<file path="config.mk">
export PLATFORM = ihp-sg13g2
export DESIGN_NAME = inst_queue_flat
export DESIGN_NICKNAME = d
export VERILOG_FILES = /design/src/rtl/inst_queue_if.sv /design/src/rtl/inst_queue.sv /design/src/flat_wrapper.sv
export SDC_FILE = /design/constraint.sdc
export NUM_CORES = 1
export LEC_CHECK = 0
export BUFFER_PORTS_ARGS = -buffer_cell sg13g2_buf_2
export CAP_MARGIN = 20
export CORE_MARGIN = 30
export CORE_UTILIZATION = 62
export DETAILED_ROUTE_END_ITERATION = 10
export HOLD_SLACK_MARGIN = 0.05
export PLACE_DENSITY = 0.88
export SLEW_MARGIN = 10
export SYNTH_ARGS = -nofsm -noshare
export SYNTH_HDL_FRONTEND = slang
export SYNTH_SLANG_ARGS = --single-unit
</file>
<file path="constraint.sdc">
create_clock -name clk -period 2.2 [get_ports clk]
set_clock_uncertainty 0.1 [all_clocks]
set_input_delay 0.22 -clock clk [delete_from_list [all_inputs] [get_ports clk]]
set_output_delay 0.22 -clock clk [all_outputs]
set_load 0.01 [all_outputs]
</file>
<file path="src/rtl/inst_queue_if.sv">
//------------------------------------------------------------------------------
// inst_queue_if
//   Fetch-to-decode instruction queue bus: fetch side, decode side and flush.
//   Revision: 1.0
//------------------------------------------------------------------------------
`default_nettype none

interface inst_queue_if;
   logic        flush;
   logic        fetch_valid;
   logic [1:0]  fetch_num;
   logic [31:0] fetch_inst0;
   logic [31:0] fetch_pc0;
   logic [31:0] fetch_inst1;
   logic [31:0] fetch_pc1;
   logic        fetch_ready;
   logic        dec_valid;
   logic [31:0] dec_inst;
   logic [31:0] dec_pc;
   logic        dec_ready;

   modport master (
      output flush, fetch_valid, fetch_num, fetch_inst0, fetch_pc0,
             fetch_inst1, fetch_pc1, dec_ready,
      input  fetch_ready, dec_valid, dec_inst, dec_pc
   );

   modport slave (
      input  flush, fetch_valid, fetch_num, fetch_inst0, fetch_pc0,
             fetch_inst1, fetch_pc1, dec_ready,
      output fetch_ready, dec_valid, dec_inst, dec_pc
   );
endinterface

`default_nettype wire

</file>
<file path="src/rtl/inst_queue.sv">
//------------------------------------------------------------------------------
// inst_queue
//   Two-in / one-out instruction FIFO between fetch and decode with flush.
//   Optional same-cycle empty-queue bypass: INST_QUEUE_BYPASS_EN.
//   Revision: 1.0
//------------------------------------------------------------------------------
`default_nettype none

module inst_queue #(
   parameter int DEPTH = 8
) (
   input  logic          clk,
   input  logic          reset,
   inst_queue_if.slave   q
);

   localparam int PTR_W = $clog2(DEPTH);
   localparam logic [PTR_W:0] c_fill_limit = (PTR_W+1)'(DEPTH - 2);

   logic [63:0]      r_mem [DEPTH];
   logic [PTR_W:0]   r_rd_ptr;
   logic [PTR_W:0]   r_wr_ptr;

   logic [PTR_W:0]   w_count;
   logic [PTR_W-1:0] w_rd_idx;
   logic [PTR_W-1:0] w_wr_idx0;
   logic [PTR_W-1:0] w_wr_idx1;
   logic             w_empty;
   logic             w_fetch_ready;
   logic             w_wr_fire;
   logic             w_wr_en;
   logic             w_bypass;
   logic             w_consume;
   logic             w_rd_fire;
   logic [1:0]       w_store_n;
   logic [63:0]      w_head;
   logic [63:0]      w_slot0;

   assign w_count       = r_wr_ptr - r_rd_ptr;
   assign w_empty       = (w_count == '0);
   // Room is judged on the pre-read count so dec_ready never reaches fetch_ready.
   assign w_fetch_ready = (w_count <= c_fill_limit);
   assign w_wr_fire     = q.fetch_valid & w_fetch_ready & ~q.flush;
   assign w_wr_en       = w_wr_fire & ((q.fetch_num == 2'd1) | (q.fetch_num == 2'd2));
   assign w_rd_fire     = ~w_empty & q.dec_ready & ~q.flush;

`ifdef INST_QUEUE_BYPASS_EN
   assign w_bypass = w_empty & w_wr_en;
`else
   assign w_bypass = 1'b0;
`endif
   // inst0 handed straight to decode is never stored.
   assign w_consume = w_bypass & q.dec_ready;

   always_comb begin
      w_store_n = 2'd0;
      if (w_wr_en) begin
         w_store_n = (q.fetch_num == 2'd2) ? 2'd2 : 2'd1;
      end
      if (w_consume) begin
         w_store_n = w_store_n - 2'd1;
      end
   end

   assign w_slot0   = w_consume ? {q.fetch_inst1, q.fetch_pc1} : {q.fetch_inst0, q.fetch_pc0};
   assign w_rd_idx  = r_rd_ptr[PTR_W-1:0];
   assign w_wr_idx0 = r_wr_ptr[PTR_W-1:0];
   assign w_wr_idx1 = w_wr_idx0 + PTR_W'(1);
   assign w_head    = r_mem[w_rd_idx];

   assign q.fetch_ready = w_fetch_ready;
   assign q.dec_valid   = ~w_empty | w_bypass;

   always_comb begin
      q.dec_inst = 32'd0;
      q.dec_pc   = 32'd0;
      if (!w_empty) begin
         q.dec_inst = w_head[63:32];
         q.dec_pc   = w_head[31:0];
      end else if (w_bypass) begin
         q.dec_inst = q.fetch_inst0;
         q.dec_pc   = q.fetch_pc0;
      end
   end

   always_ff @(posedge clk) begin
      if (reset || q.flush) begin
         r_rd_ptr <= '0;
         r_wr_ptr <= '0;
      end else begin
         if (w_rd_fire) begin
            r_rd_ptr <= r_rd_ptr + (PTR_W+1)'(1);
         end
         r_wr_ptr <= r_wr_ptr + (PTR_W+1)'(w_store_n);
      end
   end

   always_ff @(posedge clk) begin
      if (w_store_n != 2'd0) begin
         r_mem[w_wr_idx0] <= w_slot0;
      end
      if (w_store_n == 2'd2) begin
         r_mem[w_wr_idx1] <= {q.fetch_inst1, q.fetch_pc1};
      end
   end

   a_fetch_num_legal: assert property (@(posedge clk) disable iff (reset)
      !(w_wr_fire && (q.fetch_num == 2'd3)));

endmodule

`default_nettype wire

</file>
<file path="src/flat_wrapper.sv">
// flat-port wrapper written by rule: the top's interface ports become plain ports
module inst_queue_flat 
#(
   parameter int DEPTH = 8
)
  (clk, reset, q_flush, q_fetch_valid, q_fetch_num, q_fetch_inst0, q_fetch_pc0, q_fetch_inst1, q_fetch_pc1, q_dec_ready, q_fetch_ready, q_dec_valid, q_dec_inst, q_dec_pc);
  inst_queue_if q_i ();
  input  logic clk;
  input  logic reset;
  input wire logic [$bits(q_i.flush)-1:0] q_flush;
  input wire logic [$bits(q_i.fetch_valid)-1:0] q_fetch_valid;
  input wire logic [$bits(q_i.fetch_num)-1:0] q_fetch_num;
  input wire logic [$bits(q_i.fetch_inst0)-1:0] q_fetch_inst0;
  input wire logic [$bits(q_i.fetch_pc0)-1:0] q_fetch_pc0;
  input wire logic [$bits(q_i.fetch_inst1)-1:0] q_fetch_inst1;
  input wire logic [$bits(q_i.fetch_pc1)-1:0] q_fetch_pc1;
  input wire logic [$bits(q_i.dec_ready)-1:0] q_dec_ready;
  output wire logic [$bits(q_i.fetch_ready)-1:0] q_fetch_ready;
  output wire logic [$bits(q_i.dec_valid)-1:0] q_dec_valid;
  output wire logic [$bits(q_i.dec_inst)-1:0] q_dec_inst;
  output wire logic [$bits(q_i.dec_pc)-1:0] q_dec_pc;
  assign q_i.flush = q_flush;
  assign q_i.fetch_valid = q_fetch_valid;
  assign q_i.fetch_num = q_fetch_num;
  assign q_i.fetch_inst0 = q_fetch_inst0;
  assign q_i.fetch_pc0 = q_fetch_pc0;
  assign q_i.fetch_inst1 = q_fetch_inst1;
  assign q_i.fetch_pc1 = q_fetch_pc1;
  assign q_i.dec_ready = q_dec_ready;
  assign q_fetch_ready = q_i.fetch_ready;
  assign q_dec_valid = q_i.dec_valid;
  assign q_dec_inst = q_i.dec_inst;
  assign q_dec_pc = q_i.dec_pc;
  inst_queue #(.DEPTH(DEPTH)) u_core (.clk(clk), .reset(reset), .q(q_i));
endmodule
</file>
**After elaboration in Yosys (flattened, before gate mapping)**

Memories as Yosys holds them, arrays and structs flattened. A register that Yosys moved wholly into a read port is not among the register bits.
Cells that the tools add are included.

- Register bits: 8
- Memories: 1
- RAM bits: 512

- Reductions and logical operators: 3
- Equality and inequality tests: 3
- Add/subtract/negate cells: 4
- Mux-type cells: 10
- Bitwise logic cells: 8
- Magnitude comparators: 1

Memories:

| name | depth | bits a word | rd ports | clocked after memory_dff | write ports | RTL line | source |
|---|---|---|---|---|---|---|---|
| u_core.r_mem | 8 | 64 | 1 | 1 | 2 | inst_queue.sv:20 | `logic [63:0] r_mem [DEPTH];` |

Operator list:

| cell | count |
|---|---|
| $mux W32 | 2 |
| $mux W3 | 2 |
| $and A1 B1 Y1 | 5 |
| $add A4 B1 Y4 const B | 1 |
| $add A4 B2 Y4 | 1 |
| $eq A2 B2 Y1 const B | 2 |
| $le A4 B3 Y1 const B | 1 |
| $logic_not A4 Y1 | 1 |
| $mux W1 | 4 |
| $mux W2 | 2 |
| $sub A4 B4 Y4 | 1 |
| $add A3 B1 Y3 const B | 1 |
| $eq A2 B1 Y1 const B | 1 |
| $not A1 Y1 | 2 |
| $reduce_bool A2 Y1 | 1 |
| $logic_or A1 B1 Y1 | 1 |
| $or A1 B1 Y1 | 1 |

**Logic depth before layout (Yosys ltp)**

Gate-level depths: netlist of run 1.

- Word-level depth: 9
- Depth in mapped cells: 12
- Depth with buffers taken out: 7

**Worst setup path before layout of run 1**

OpenSTA, ideal clock, no wires.

- Path kind: flip-flop to flip-flop
- Start: register u_core.r_rd_ptr[1]
- End: memory u_core.r_mem[1][10]
- Path buffers: 6
- Stages on the path, launching flop included: 13
- Data arrival time: 1301 ps
- Required time: 1971 ps
- Slack: 671 ps
- Library setup time: 129 ps
- Path through: dfrbpq_1 > buf_16 > xnor2_1 > a221oi_1 > a21o_2 > buf_8 > and3_2 > buf_8 > nand2_2 > buf_8 > buf_16 > buf_16 > o21ai_1

RTL lines:

| what | RTL line | source |
|---|---|---|
| from (decl) | inst_queue.sv:21 | `logic [PTR_W:0] r_rd_ptr;` |
| from (signal assigned) | inst_queue.sv:92 | `r_rd_ptr <= r_rd_ptr + (PTR_W+1)'(1);` |
| to (decl) | inst_queue.sv:20 |  |

==> out/metrics.cfg, run 1 <==
[yosys]
synth_top_area_share_pct=47.8
yosysMostFrequentCell=dfrbpq_1
yosys_warnings=1
yosysTopAreaCell=dfrbpq_1
netlist_area_um2=53600
netlist_top_cells_area=dfrbpq_1 48%, mux4_1 9.1%, nand3_1 6.6%
synth.yosys.seq_area_share_pct=47.8
synthTopCellsByCount=523 x dfrbpq_1, 451 x nand2_1, 392 x nand3_1
netlist_instances=2960
syn_avg_cell_area_um2=18.1
ys_types=39
synth_flop_cell=dfrbpq_1
synth_seq_cells=523

[critical_path]
path_class=register to register
crit_path_cell_trace=xnor2_1 -> a221oi_1 -> a21o_2 -> buf_4 -> and4_2 -> buf_8 -> buf_2 -> buf_1 -> nand3_1 -> nand3_1 -> dlygate4sd3_1
max_stage_delay_ns=0.36
critPathSlowestCell=dlygate4sd3_1
cp.required_ns=2.31
crit_path_start_kind=register
cp-end-kind=register
cp_max_fo=8
cp_top_family=buffers and inverters
arrival_ns=2.26
critPathBufInv=5
cp_common_cell=nand3_1

[timing]
drv_fanout=1
setup_slack_ns=0.0569
post-route-min-period_ns=2.14
setup_viol=0
hold_slack_ns=0.113
fin_crit_sh_pct=97.4
max-slew-margin-rel_pct=79.7
slew_violations=0
fmax_ghz=0.467
tightest_slew_ns=0.509
finalHoldViolCount=0

[power_and_ir_drop]
power_frac_clock_pct=36.8
switching_share_pct=17.5
p_sw_uw=4570
seq_power_share_pct=55.1
combPwrFrac_pct=8.1
power.density_nw_per_um2=408
leakage_uw=1.89
vdd.ir_drop.worst_mv=9.82
p_int_uw=21500

[route]
drc_errors=0
wl_metal2_um=65800
ant_nets=0
drt_iter0_markers=2689
wl_metal4_um=15500
vias=27200
drtPass1Iterations=5
wire_per_inst_um=34.6
wl_um=138000
routed_via_density=6.83
dr_wl_metal3_um=56300

[placement]
gp_congestion=0.531
place_area_um2=56900
portBuffers=200
place_hpwl_um=93400
dp.cells=3732
place_ws_ns=0.147

[floorplanning]
die_h_um=354
taps=0
io_pins=201
dieArea_um2=125000
core_area_um2=85400
die_w_um=354
start_util_pct=62.7
rows=77

[global_routing]
grt_use_metal3_pct=20.2
grt_pass1_wl_um=204000
metal2_usage_pct=34.7
antenna_found_initial=0
grt_usage_pct=13.8
use_metal4_pct=2.00
grt_pass1_vias=26300
grt_max_degree=17
gr-total-overflow=0
top_usage_layer=Metal2

[clock_network]
h-tree-depth=4
cts.sinks=523
clk-insertion-delay-late_ns=0.33
clock-root-buffer=buf_16
cts.clk_slew.worst_paths_ns=0.03
cts_buffer_depth=3
tritoncts=built
cts_buffers=83

[finish]
final_cells=3986
drive_above_1_share_pct=12.5
syn_to_final_growth_pct=19.4
antenna-diode-count=0
fin_nets=4108
final_area_um2=63900

[outcome]
violations=fanout limit
outcome=finished, violations left

[hold_path]
holdCritPathClass=input pin to register

[run]
max_cap_violations=0

-- cells by family after synthesis --
logic type | Yosys count | synth area share [%]
and+or+nand+nor | 1160 | 17.8
AOI/OAI and AO/OA | 723 | 13.4
DFF | 523 | 47.8
buffers and inverters | 415 | 11.5
muxes | 130 | 9.17
xor gates and xnor gates | 8 | 0.217
other | 1 | 0.0136
-- metal layers --
| metal | up-vias | share of wire [%] |
|---|---|---|
| Metal3 | 2030 | 41 |
| Metal4 | 36 | 11 |
| Metal1 | 12400 | - |
| Metal2 | 12700 | 48 |
| Metal5 | - | 0.20 |
-- flip-flops by register name, summed over array words and instances, names as in the netlist, named ones only --
register / count
u_core.r_mem: 512
u_core.r_rd_ptr: 4
u_core.r_wr_ptr: 4
-- final cells by class --
type                            count  area [um^2]
Inverter                            4         29.0
Clock buffer                       98         4450
Multi-Input combinational cell   2021        21800
Fill cell                        3194        21400
Sequential cell                   523        25600
Timing Repair Buffer              817         8250
Tie cell                          523         3800
-- layout by cell type (no fill, tap or decap), drive strengths merged --
| master | synthesis | layout |
|---|---|---|
| o21ai | 324 | 324 |
| and3 | 3 | 3 |
| nor2 | 140 | 140 |
| tiehi | 1 | 523 |
| nand2 | 454 | 454 |
| nor3 | 4 | 4 |
| or3 | 3 | 3 |
| a22oi | 128 | 128 |
| or2 | 2 | 2 |
| and4 | 4 | 4 |
| xor2 | 4 | 4 |
| nand4 | 12 | 12 |
| nand3b | 3 | 3 |
| dfrbpq | 523 | 523 |
| mux4 | 128 | 128 |
| and2 | 67 | 67 |
| inv | 4 | 4 |
| nand2b | 4 | 4 |
| mux2 | 2 | 2 |
| a221oi | 1 | 1 |
| a21oi | 268 | 268 |
| nor2b | 72 | 72 |
| xnor2 | 4 | 4 |
| a21o | 2 | 2 |
| nand3 | 392 | 392 |
| buf | 411 | 763 |
| dlygate4sd3 | 0 | 152 |
-- power groups by stage --
stage                     registers [uW]  logic [uW]  clock network (uW)
final                              14400        2110                9590
after global placement             14400        1710                   0
after global routing               14400        2280                9860
after detailed placement           14400        1780                   0
after floorplan                    14300        1390                   0
after CTS                          14300        2010                9510
-- tightest hold or removal path: stages --
cell,delay [ns]
buf_2,0.07
or2_1,0.15
nor2_1,0.06
-- stage by stage --
| step | power (uW) | setup TNS, ns | util [%] |
|---|---|---|---|
| floorplan | 15700 | 0 | - |
| global placement | 16100 | 0 | 66.7 |
| detailed placement | 16200 | 0 | 66.7 |
| CTS | 25900 | 0 | 74.8 |
| global route | 26500 | -0.0285 | 74.9 |
| finish | 26100 | 0 | 74.9 |
-- worst paths after layout --
kind	startpoint	to	slack, ns	depth (start not counted)
setup reg to reg	u_core.r_wr_ptr[1]	u_core.r_mem[0][25]	0.06	11
hold reg to reg	u_core.r_mem[3][27]	u_core.r_mem[3][27]	0.18	2
hold / removal	q_flush	u_core.r_wr_ptr[3]	0.11	3
setup / recovery	u_core.r_wr_ptr[1]	u_core.r_mem[0][25]	0.06	11
-- what timing repair did --
| action | CTS | global route |
|---|---|---|
| gates cloned | 0 | 0 |
| hold buffers | 152 | 0 |
| pin swaps | 0 | 4 |
| hold endpoints to repair | 321 | 0 |
| setup buffers | 0 | 4 |
| setup endpoints to repair | 3 | 43 |
| resized for setup | 2 | 26 |
Note: power is estimated with default switching activity, not from simulation.
==> run 2, diff against run 1 <==
Settings changed: ABC_AREA from default to 1, PLACE_DENSITY 0.88 to 0.87.
Clock period 2.2 ns to 2.76 ns, I/O delays scaled along.
==> run 2 against run 1 <==
  * The run still ends with fanout limit unresolved
  * Via count increased by 19%
  * Power decreased by 22%
  * Flip-flop and latch count unchanged
  * Non-clock buffer count increased by 10
  * Final area increased by 4.9%
  * Critical path type unchanged
  * Largest power group unchanged
==> out/metrics.cfg, run 2 <==
[run]
max_cap_violations=0  ; unchanged

[finish]
syn_to_final_growth_pct=18.4  ; was 19.4%
largest-register=u_core.r_mem  ; unchanged
antenna-diode-count=0  ; unchanged
layout_common_cells=1296 x nand2_1, 1001 x nand3_1, 523 x dfrbpq_1, 523 x tiehi, 473 x buf_1  ; was 523 x tiehi, 517 x dfrbpq_1, 451 x nand2_1
fin_nets=5217  ; was 4108
final_util_pct=74.4  ; was 74.9%
multiInputGateArea_um2=24300  ; was 21800 um^2
reg_top3=u_core.r_mem x512, u_core.r_rd_ptr x4, u_core.r_wr_ptr x4  ; unchanged
regArea_um2=25600  ; about the same
layout_commonest_cell=nand2_1  ; was tiehi
largest_register_ffs=512  ; unchanged
drive_above_1_share_pct=7.44  ; was 12.5%
fillers=3972  ; was 3194

[global_routing]
antenna_found_initial=0  ; unchanged
grt_pass1_vias=30600  ; was 26300
grt_max_degree=17  ; unchanged
grt_pass1_wl_um=225000  ; was 204000 um
gr-total-overflow=0  ; unchanged
grt_usage_pct=14.4  ; was 13.8%

[yosys]
yosysMostFrequentCell=nand2_1  ; was dfrbpq_1
netlist_top_cells_area=dfrbpq_1 45%, nand2_1 17%, nand3_1 16%  ; was dfrbpq_1 48%, mux4_1 9.1%, nand3_1 6.6%
synth-simple-area-share_pct=33.7  ; was 17.8%
yosys_warnings=1  ; unchanged
synth_flop_cell=dfrbpq_1  ; unchanged
netlist_instances=4130  ; was 2960
synth_comb_area_leader=simple AND/OR/NAND/NOR gates  ; unchanged
yosysTopAreaCell=dfrbpq_1  ; unchanged
synth.yosys.seq_area_share_pct=45.2  ; was 47.8%
synth.area.mux_share_pct=0  ; was 9.17%
synthTopCellsByCount=1296 x nand2_1, 1001 x nand3_1, 523 x dfrbpq_1  ; was 523 x dfrbpq_1, 451 x nand2_1, 392 x nand3_1
ys_types=28  ; was 39
synth_seq_cells=523  ; unchanged
synth_top_area_share_pct=45.2  ; was 47.8%
synth_compound_area_share_pct=9.11  ; was 13.4%
netlist_area_um2=56600  ; was 53600 um^2
synth-xor-area-share_pct=0.154  ; was 0.217%
syn_avg_cell_area_um2=13.7  ; was 18.1 um^2

[timing]
rsz0062_at_grt=yes
setup_viol=0  ; unchanged
max-slew-margin-rel_pct=83.1  ; was 79.7%
fmax_ghz=0.384  ; was 0.467 GHz
slew_violations=0  ; unchanged
tightest_slew_ns=0.425  ; was 0.509 ns
finalHoldViolCount=0  ; unchanged
drv_fanout=1  ; unchanged
post-route-min-period_ns=2.60  ; was 2.14 ns
fin_crit_sh_pct=94.4  ; was 97.4%

[power_and_ir_drop]
power.density_nw_per_um2=302  ; was 408 nW/um^2
finalPower_uw=20200  ; was 26100 uW
leakage_uw=1.87  ; was 1.89 uW
vdd.ir_drop.worst_mv=40.0  ; was 9.82 mV

[clock_network]
cts.sinks=523  ; unchanged
clk-insertion-delay-late_ns=0.34  ; was 0.33 ns
clock-root-buffer=buf_16  ; unchanged
tritoncts=built  ; unchanged
cts_buffer_depth=3  ; unchanged
h-tree-depth=4  ; unchanged
cts_buffers=83  ; unchanged
cts.clk_slew.worst_paths_ns=0.03  ; about the same

[route]
drt_iter0_markers=2693  ; was 2689
wl_um=151000  ; was 138000 um
routed_via_density=6.37  ; was 6.83
ant_nets=0  ; unchanged
wire_per_inst_um=29.7  ; was 34.6 um
drtPass1Iterations=5  ; unchanged
vias=32500  ; was 27200
drc_errors=0  ; unchanged

[outcome]
outcome=finished, violations left  ; unchanged
violations=fanout limit  ; unchanged

[floorplanning]
die_h_um=362  ; was 354 um
io_pins=201  ; unchanged
taps=0  ; unchanged
start_util_pct=62.8  ; was 62.7%
core_area_um2=90200  ; was 85400 um^2
dieArea_um2=131000  ; was 125000 um^2
rows=79  ; was 77
die_w_um=362  ; was 354 um

[critical_path]
crit_path_start_kind=register  ; unchanged
cp.required_ns=2.89  ; was 2.31 ns
cp_max_fo=7  ; was 8
cp-end-kind=register  ; unchanged
arrival_ns=2.73  ; was 2.26 ns
path_class=register to register  ; unchanged

[hold_path]
holdCritPathClass=input pin to register  ; unchanged

[placement]
portBuffers=200  ; unchanged
gp_congestion=0.540  ; was 0.531
place_hpwl_um=113000  ; was 93400 um

run 2: layout make-up:
type                    instances  area share (%)
clock buffers                  98            6.63
inverters                     247            2.03
multi-input cells            2877            36.3
flip-flops and latches        523            38.2
tie cells                     523            5.66
repair buffers                827            11.2
run 2: metal layers:
layer,GRT usage (%),routed length (um),vias to the layer above
Metal1,-,-,15500
Metal2,34.5,68800,14700
Metal3,22.7,65300,2199
Metal4,1.85,16500,76
Metal5,0.0800,622,-
run 2: per-stage QoR:
step	cell area [um^2]	hold slack, ns	setup TNS (ns)	cells	worst slack [ns]
2_1_floorplan	60400	0.170	0	4652	1.07
3_3_place_gp	60800	0.181	0	4882	0.253
3_5_place_dp	60800	0.183	0	4882	0.157
4_1_cts	65900	0.0501	0	5017	0.0606
5_1_grt	67100	0.0561	-0.160	5095	-0.0294
6_report	67100	0.106	0	5095	0.155
run 2: where the power goes:
part | switching, uW | internal [uW]
Combinational | 739 | 501
Clock | 2480 | 5150
Sequential | 248 | 11100
run 2: what timing repair did:
action	in CTS	in global routing
hold endpoints to repair	51	127
resized for setup	0	14
hold buffers	37	66
setup buffers	0	12
endpoints found under the setup margin	0	83
run 2: final timing paths:
| check | start | to | slack, ns | cells past startpoint |
|---|---|---|---|---|
| setup reg to reg | u_core.r_rd_ptr[1] | u_core.r_mem[5][54] | 0.16 | 16 |
| setup / recovery | u_core.r_rd_ptr[1] | u_core.r_mem[5][54] | 0.16 | 16 |
| hold reg to reg | u_core.r_mem[1][47] | u_core.r_mem[1][47] | 0.19 | 2 |
| hold / removal | q_fetch_inst1[16] | u_core.r_mem[5][48] | 0.11 | 3 |
run 2: cells by family (layout without fill, tap and decap cells):
kind of cell / after synthesis / after routing
xor gates and xnor gates: 6 / 6
AOI/OAI and AO/OA: 518 / 518
DFF: 523 / 523
and+or+nand+nor: 2353 / 2353
other: 1 / 523
buffers and inverters: 729 / 1172
run 2: worst max-delay path, stage by stage, from the launching register on:
cell           delay (ns)
dfrbpq_1             0.23
nand2_1              0.13
a21oi_2              0.11
nor2b_2              0.06
buf_1                0.08
nor3_1               0.10
nor2_1               0.09
nor3_2               0.14
buf_1                0.18
nand2_2              0.12
nor2_2               0.10
buf_2                0.10
buf_1                0.14
buf_1                0.24
a22oi_1              0.13
dlygate4sd3_1        0.41
nand2_1              0.03
==> run 3, diff against run 2 <==
Settings changed: CORE_UTILIZATION 62 to 40, PLACE_DENSITY 0.87 to 0.61.
==> run 3 against run 2 <==
  * The run still ends with fanout limit unresolved
  * Die area is 45% higher
  * Sequential power hardly changed
  * Final cell count increased by 1.7%
  * Final area rose by 1.7%
  * Worst setup slack got worse by 0.029 ns
  * Critical endpoint is now u_core.r_mem[1][14]
  * Clock power grew 1%
  * Global-route usage down 3.9 points
==> out/metrics.cfg, run 3 (synthesis gave the netlist of run 2 again) <==
[global_routing]
gr-total-overflow=0  ; unchanged
antenna_found_initial=0  ; unchanged
grt_max_degree=17  ; unchanged
metal2_usage_pct=25.1  ; was 34.5%
use_metal4_pct=0.319  ; was 1.85%
grt_pass1_vias=30800  ; was 30600
top_usage_layer=Metal2  ; unchanged
grt_pass1_wl_um=232000  ; was 225000 um
grt_usage_pct=10.5  ; was 14.4%
grt_use_metal3_pct=17.5  ; was 22.7%

[floorplanning]
io_pins=201  ; unchanged
dieArea_um2=190000  ; was 131000 um^2
die_w_um=436  ; was 362 um
core_area_um2=141000  ; was 90200 um^2
taps=0  ; unchanged
die_h_um=436  ; was 362 um
rows=99  ; was 79
start_util_pct=40.3  ; was 62.8%

[clock_network]
cts.clk_slew.worst_paths_ns=0.03  ; about the same
clock-root-buffer=buf_16  ; unchanged
h-tree-depth=4  ; unchanged
clk-insertion-delay-late_ns=0.34  ; about the same
cts.sinks=523  ; unchanged
cts_buffer_depth=3  ; unchanged
cts_buffers=83  ; unchanged
tritoncts=built  ; unchanged

[critical_path]
cp_max_fo=8  ; was 7
max_stage_delay_ns=0.42  ; was 0.41 ns
arrival_ns=2.76  ; was 2.73 ns
critPathSlowestCell=dlygate4sd3_1  ; unchanged
crit_path_start_kind=register  ; unchanged
cp-end-kind=register  ; unchanged
path_class=register to register  ; unchanged
cp.required_ns=2.89  ; about the same
crit_path_cell_trace=xnor2_1 -> nor2b_2 -> nor2b_2 -> nor2b_2 -> nor2_1 -> nor3_2 -> buf_1 -> nand3_1 -> nor2_2 -> buf_1 -> buf_1 -> a22oi_1 -> dlygate4sd3_1 -> nand2_1  ; was nand2_1 -> a21oi_2 -> nor2b_2 -> buf_1 -> nor3_1 -> nor2_1 -> nor3_2 -> buf_1 -> nand2_2 -> nor2_2 -> buf_2 -> buf_1 -> buf_1 -> a22oi_1 -> dlygate4sd3_1 -> nand2_1

[timing]
post-route-min-period_ns=2.63  ; was 2.60 ns
setup_tns_ns=0  ; unchanged
slew_violations=0  ; unchanged
hold_slack_ns=0.117  ; was 0.106 ns
tightest_slew_ns=0.746  ; was 0.425 ns
fmax_ghz=0.380  ; was 0.384 GHz
setup_viol=0  ; unchanged
finalHoldViolCount=0  ; unchanged
max-slew-margin-rel_pct=70.3  ; was 83.1%
fin_crit_sh_pct=95.4  ; was 94.4%
drv_fanout=1  ; unchanged
rsz0062_at_grt=no  ; was yes

[finish]
layout_commonest_cell=nand2_1  ; unchanged
largest_register_ffs=512  ; unchanged
layout_common_cells=1296 x nand2_1, 1001 x nand3_1, 523 x dfrbpq_1, 523 x tiehi, 497 x buf_1  ; was 1296 x nand2_1, 1001 x nand3_1, 523 x dfrbpq_1, 523 x tiehi, 473 x buf_1
drive_above_1_share_pct=7.60  ; was 7.44%
antenna-diode-count=0  ; unchanged
final_util_pct=48.5  ; was 74.4%
final_cells=5184  ; was 5095
fillers=8525  ; was 3972
multiInputGateArea_um2=24300  ; about the same
fin_nets=5306  ; was 5217
reg_top3=u_core.r_mem x512, u_core.r_rd_ptr x4, u_core.r_wr_ptr x4  ; unchanged
syn_to_final_growth_pct=20.5  ; was 18.4%
largest-register=u_core.r_mem  ; unchanged
regArea_um2=25600  ; unchanged

[placement]
portBuffers=200  ; unchanged
dp.cells=4927  ; was 4882
place_hpwl_um=121000  ; was 113000 um
gp_congestion=0.498  ; was 0.540

[route]
drt_iter0_markers=1851  ; was 2693
drtPass1Iterations=5  ; unchanged
routed_via_density=5.96  ; was 6.37
vias=30900  ; was 32500
wire_per_inst_um=30.4  ; was 29.7 um
drc_errors=0  ; unchanged
wl_um=158000  ; was 151000 um
ant_nets=0  ; unchanged

[power_and_ir_drop]
finalPower_uw=20400  ; was 20200 uW
vdd.ir_drop.worst_mv=18.3  ; was 40.0 mV
leakage_uw=4.83  ; was 1.87 uW
power.density_nw_per_um2=298  ; was 302 nW/um^2

[hold_path]
holdCritPathClass=input pin to register  ; unchanged

[outcome]
outcome=finished, violations left  ; unchanged
violations=fanout limit  ; unchanged

[run]
max_cap_violations=0  ; unchanged

-- run 3: cell count changes in the layout (fill, tap and decap cells not counted), moves of 2 or more --
cell / delta
a21oi_1: +3
a21oi_2: -3
buf_1: +24
buf_2: +9
buf_4: +7
buf_8: +2
dlygate4sd3_1: +47
-- run 3: what timing repair did --
action,in CTS,in global routing
hold buffers,150,0
gates resized for setup,0,12
endpoints found under the hold margin,257,0
pin swaps,0,4
setup buffers,1,8
setup endpoints to repair,20,32
-- run 3: stage by stage --
step / setup WS (ns) / area, um^2
floorplan: 1.07 / 60400
global placement: 0.231 / 61200
detailed placement: 0.193 / 61200
CTS: 0.0357 / 68100
global route: 0.00650 / 68200
finish: 0.127 / 68200
-- run 3: worst max-delay path, delay by kind of cell (launching register included) --
family                 cells  cell delay [ns]
AO/OA/AOI/OAI              1             0.11
flip-flops                 1             0.23
AND/OR/NAND/NOR            8             0.87
XOR/XNOR                   1             0.15
buffers and inverters      4             1.07
-- run 3: per-layer routing --
layer,wire length [um],share of wire (%)
Metal2,79100,50
Metal3,71800,46
Metal4,6520,4.1
Metal5,133,0.084
-- run 3: final timing paths --
| check | cells past startpoint | start | slack, ns | end |
|---|---|---|---|---|
| min reg2reg | 2 | u_core.r_mem[6][13] | 0.19 | u_core.r_mem[6][13] |
| max reg2reg | 14 | u_core.r_rd_ptr[2] | 0.13 | u_core.r_mem[1][14] |
| min | 3 | q_fetch_inst1[25] | 0.12 | u_core.r_mem[5][57] |
| max | 14 | u_core.r_rd_ptr[2] | 0.13 | u_core.r_mem[1][14] |
-- run 3: area by class of cell --
cell class / count / area share [%]
timing repair buffer: 916 / 12.7
inverter: 247 / 2.00
tie: 523 / 5.56
multi-input combinational: 2877 / 35.6
clock buffer: 98 / 6.52
sequential: 523 / 37.6
-- run 3: power breakdown --
part           internal (uW)  total, uW  switching (uW)
clock                   5150       7730            2570
sequential             11100      11400             258
combinational            554       1260             706
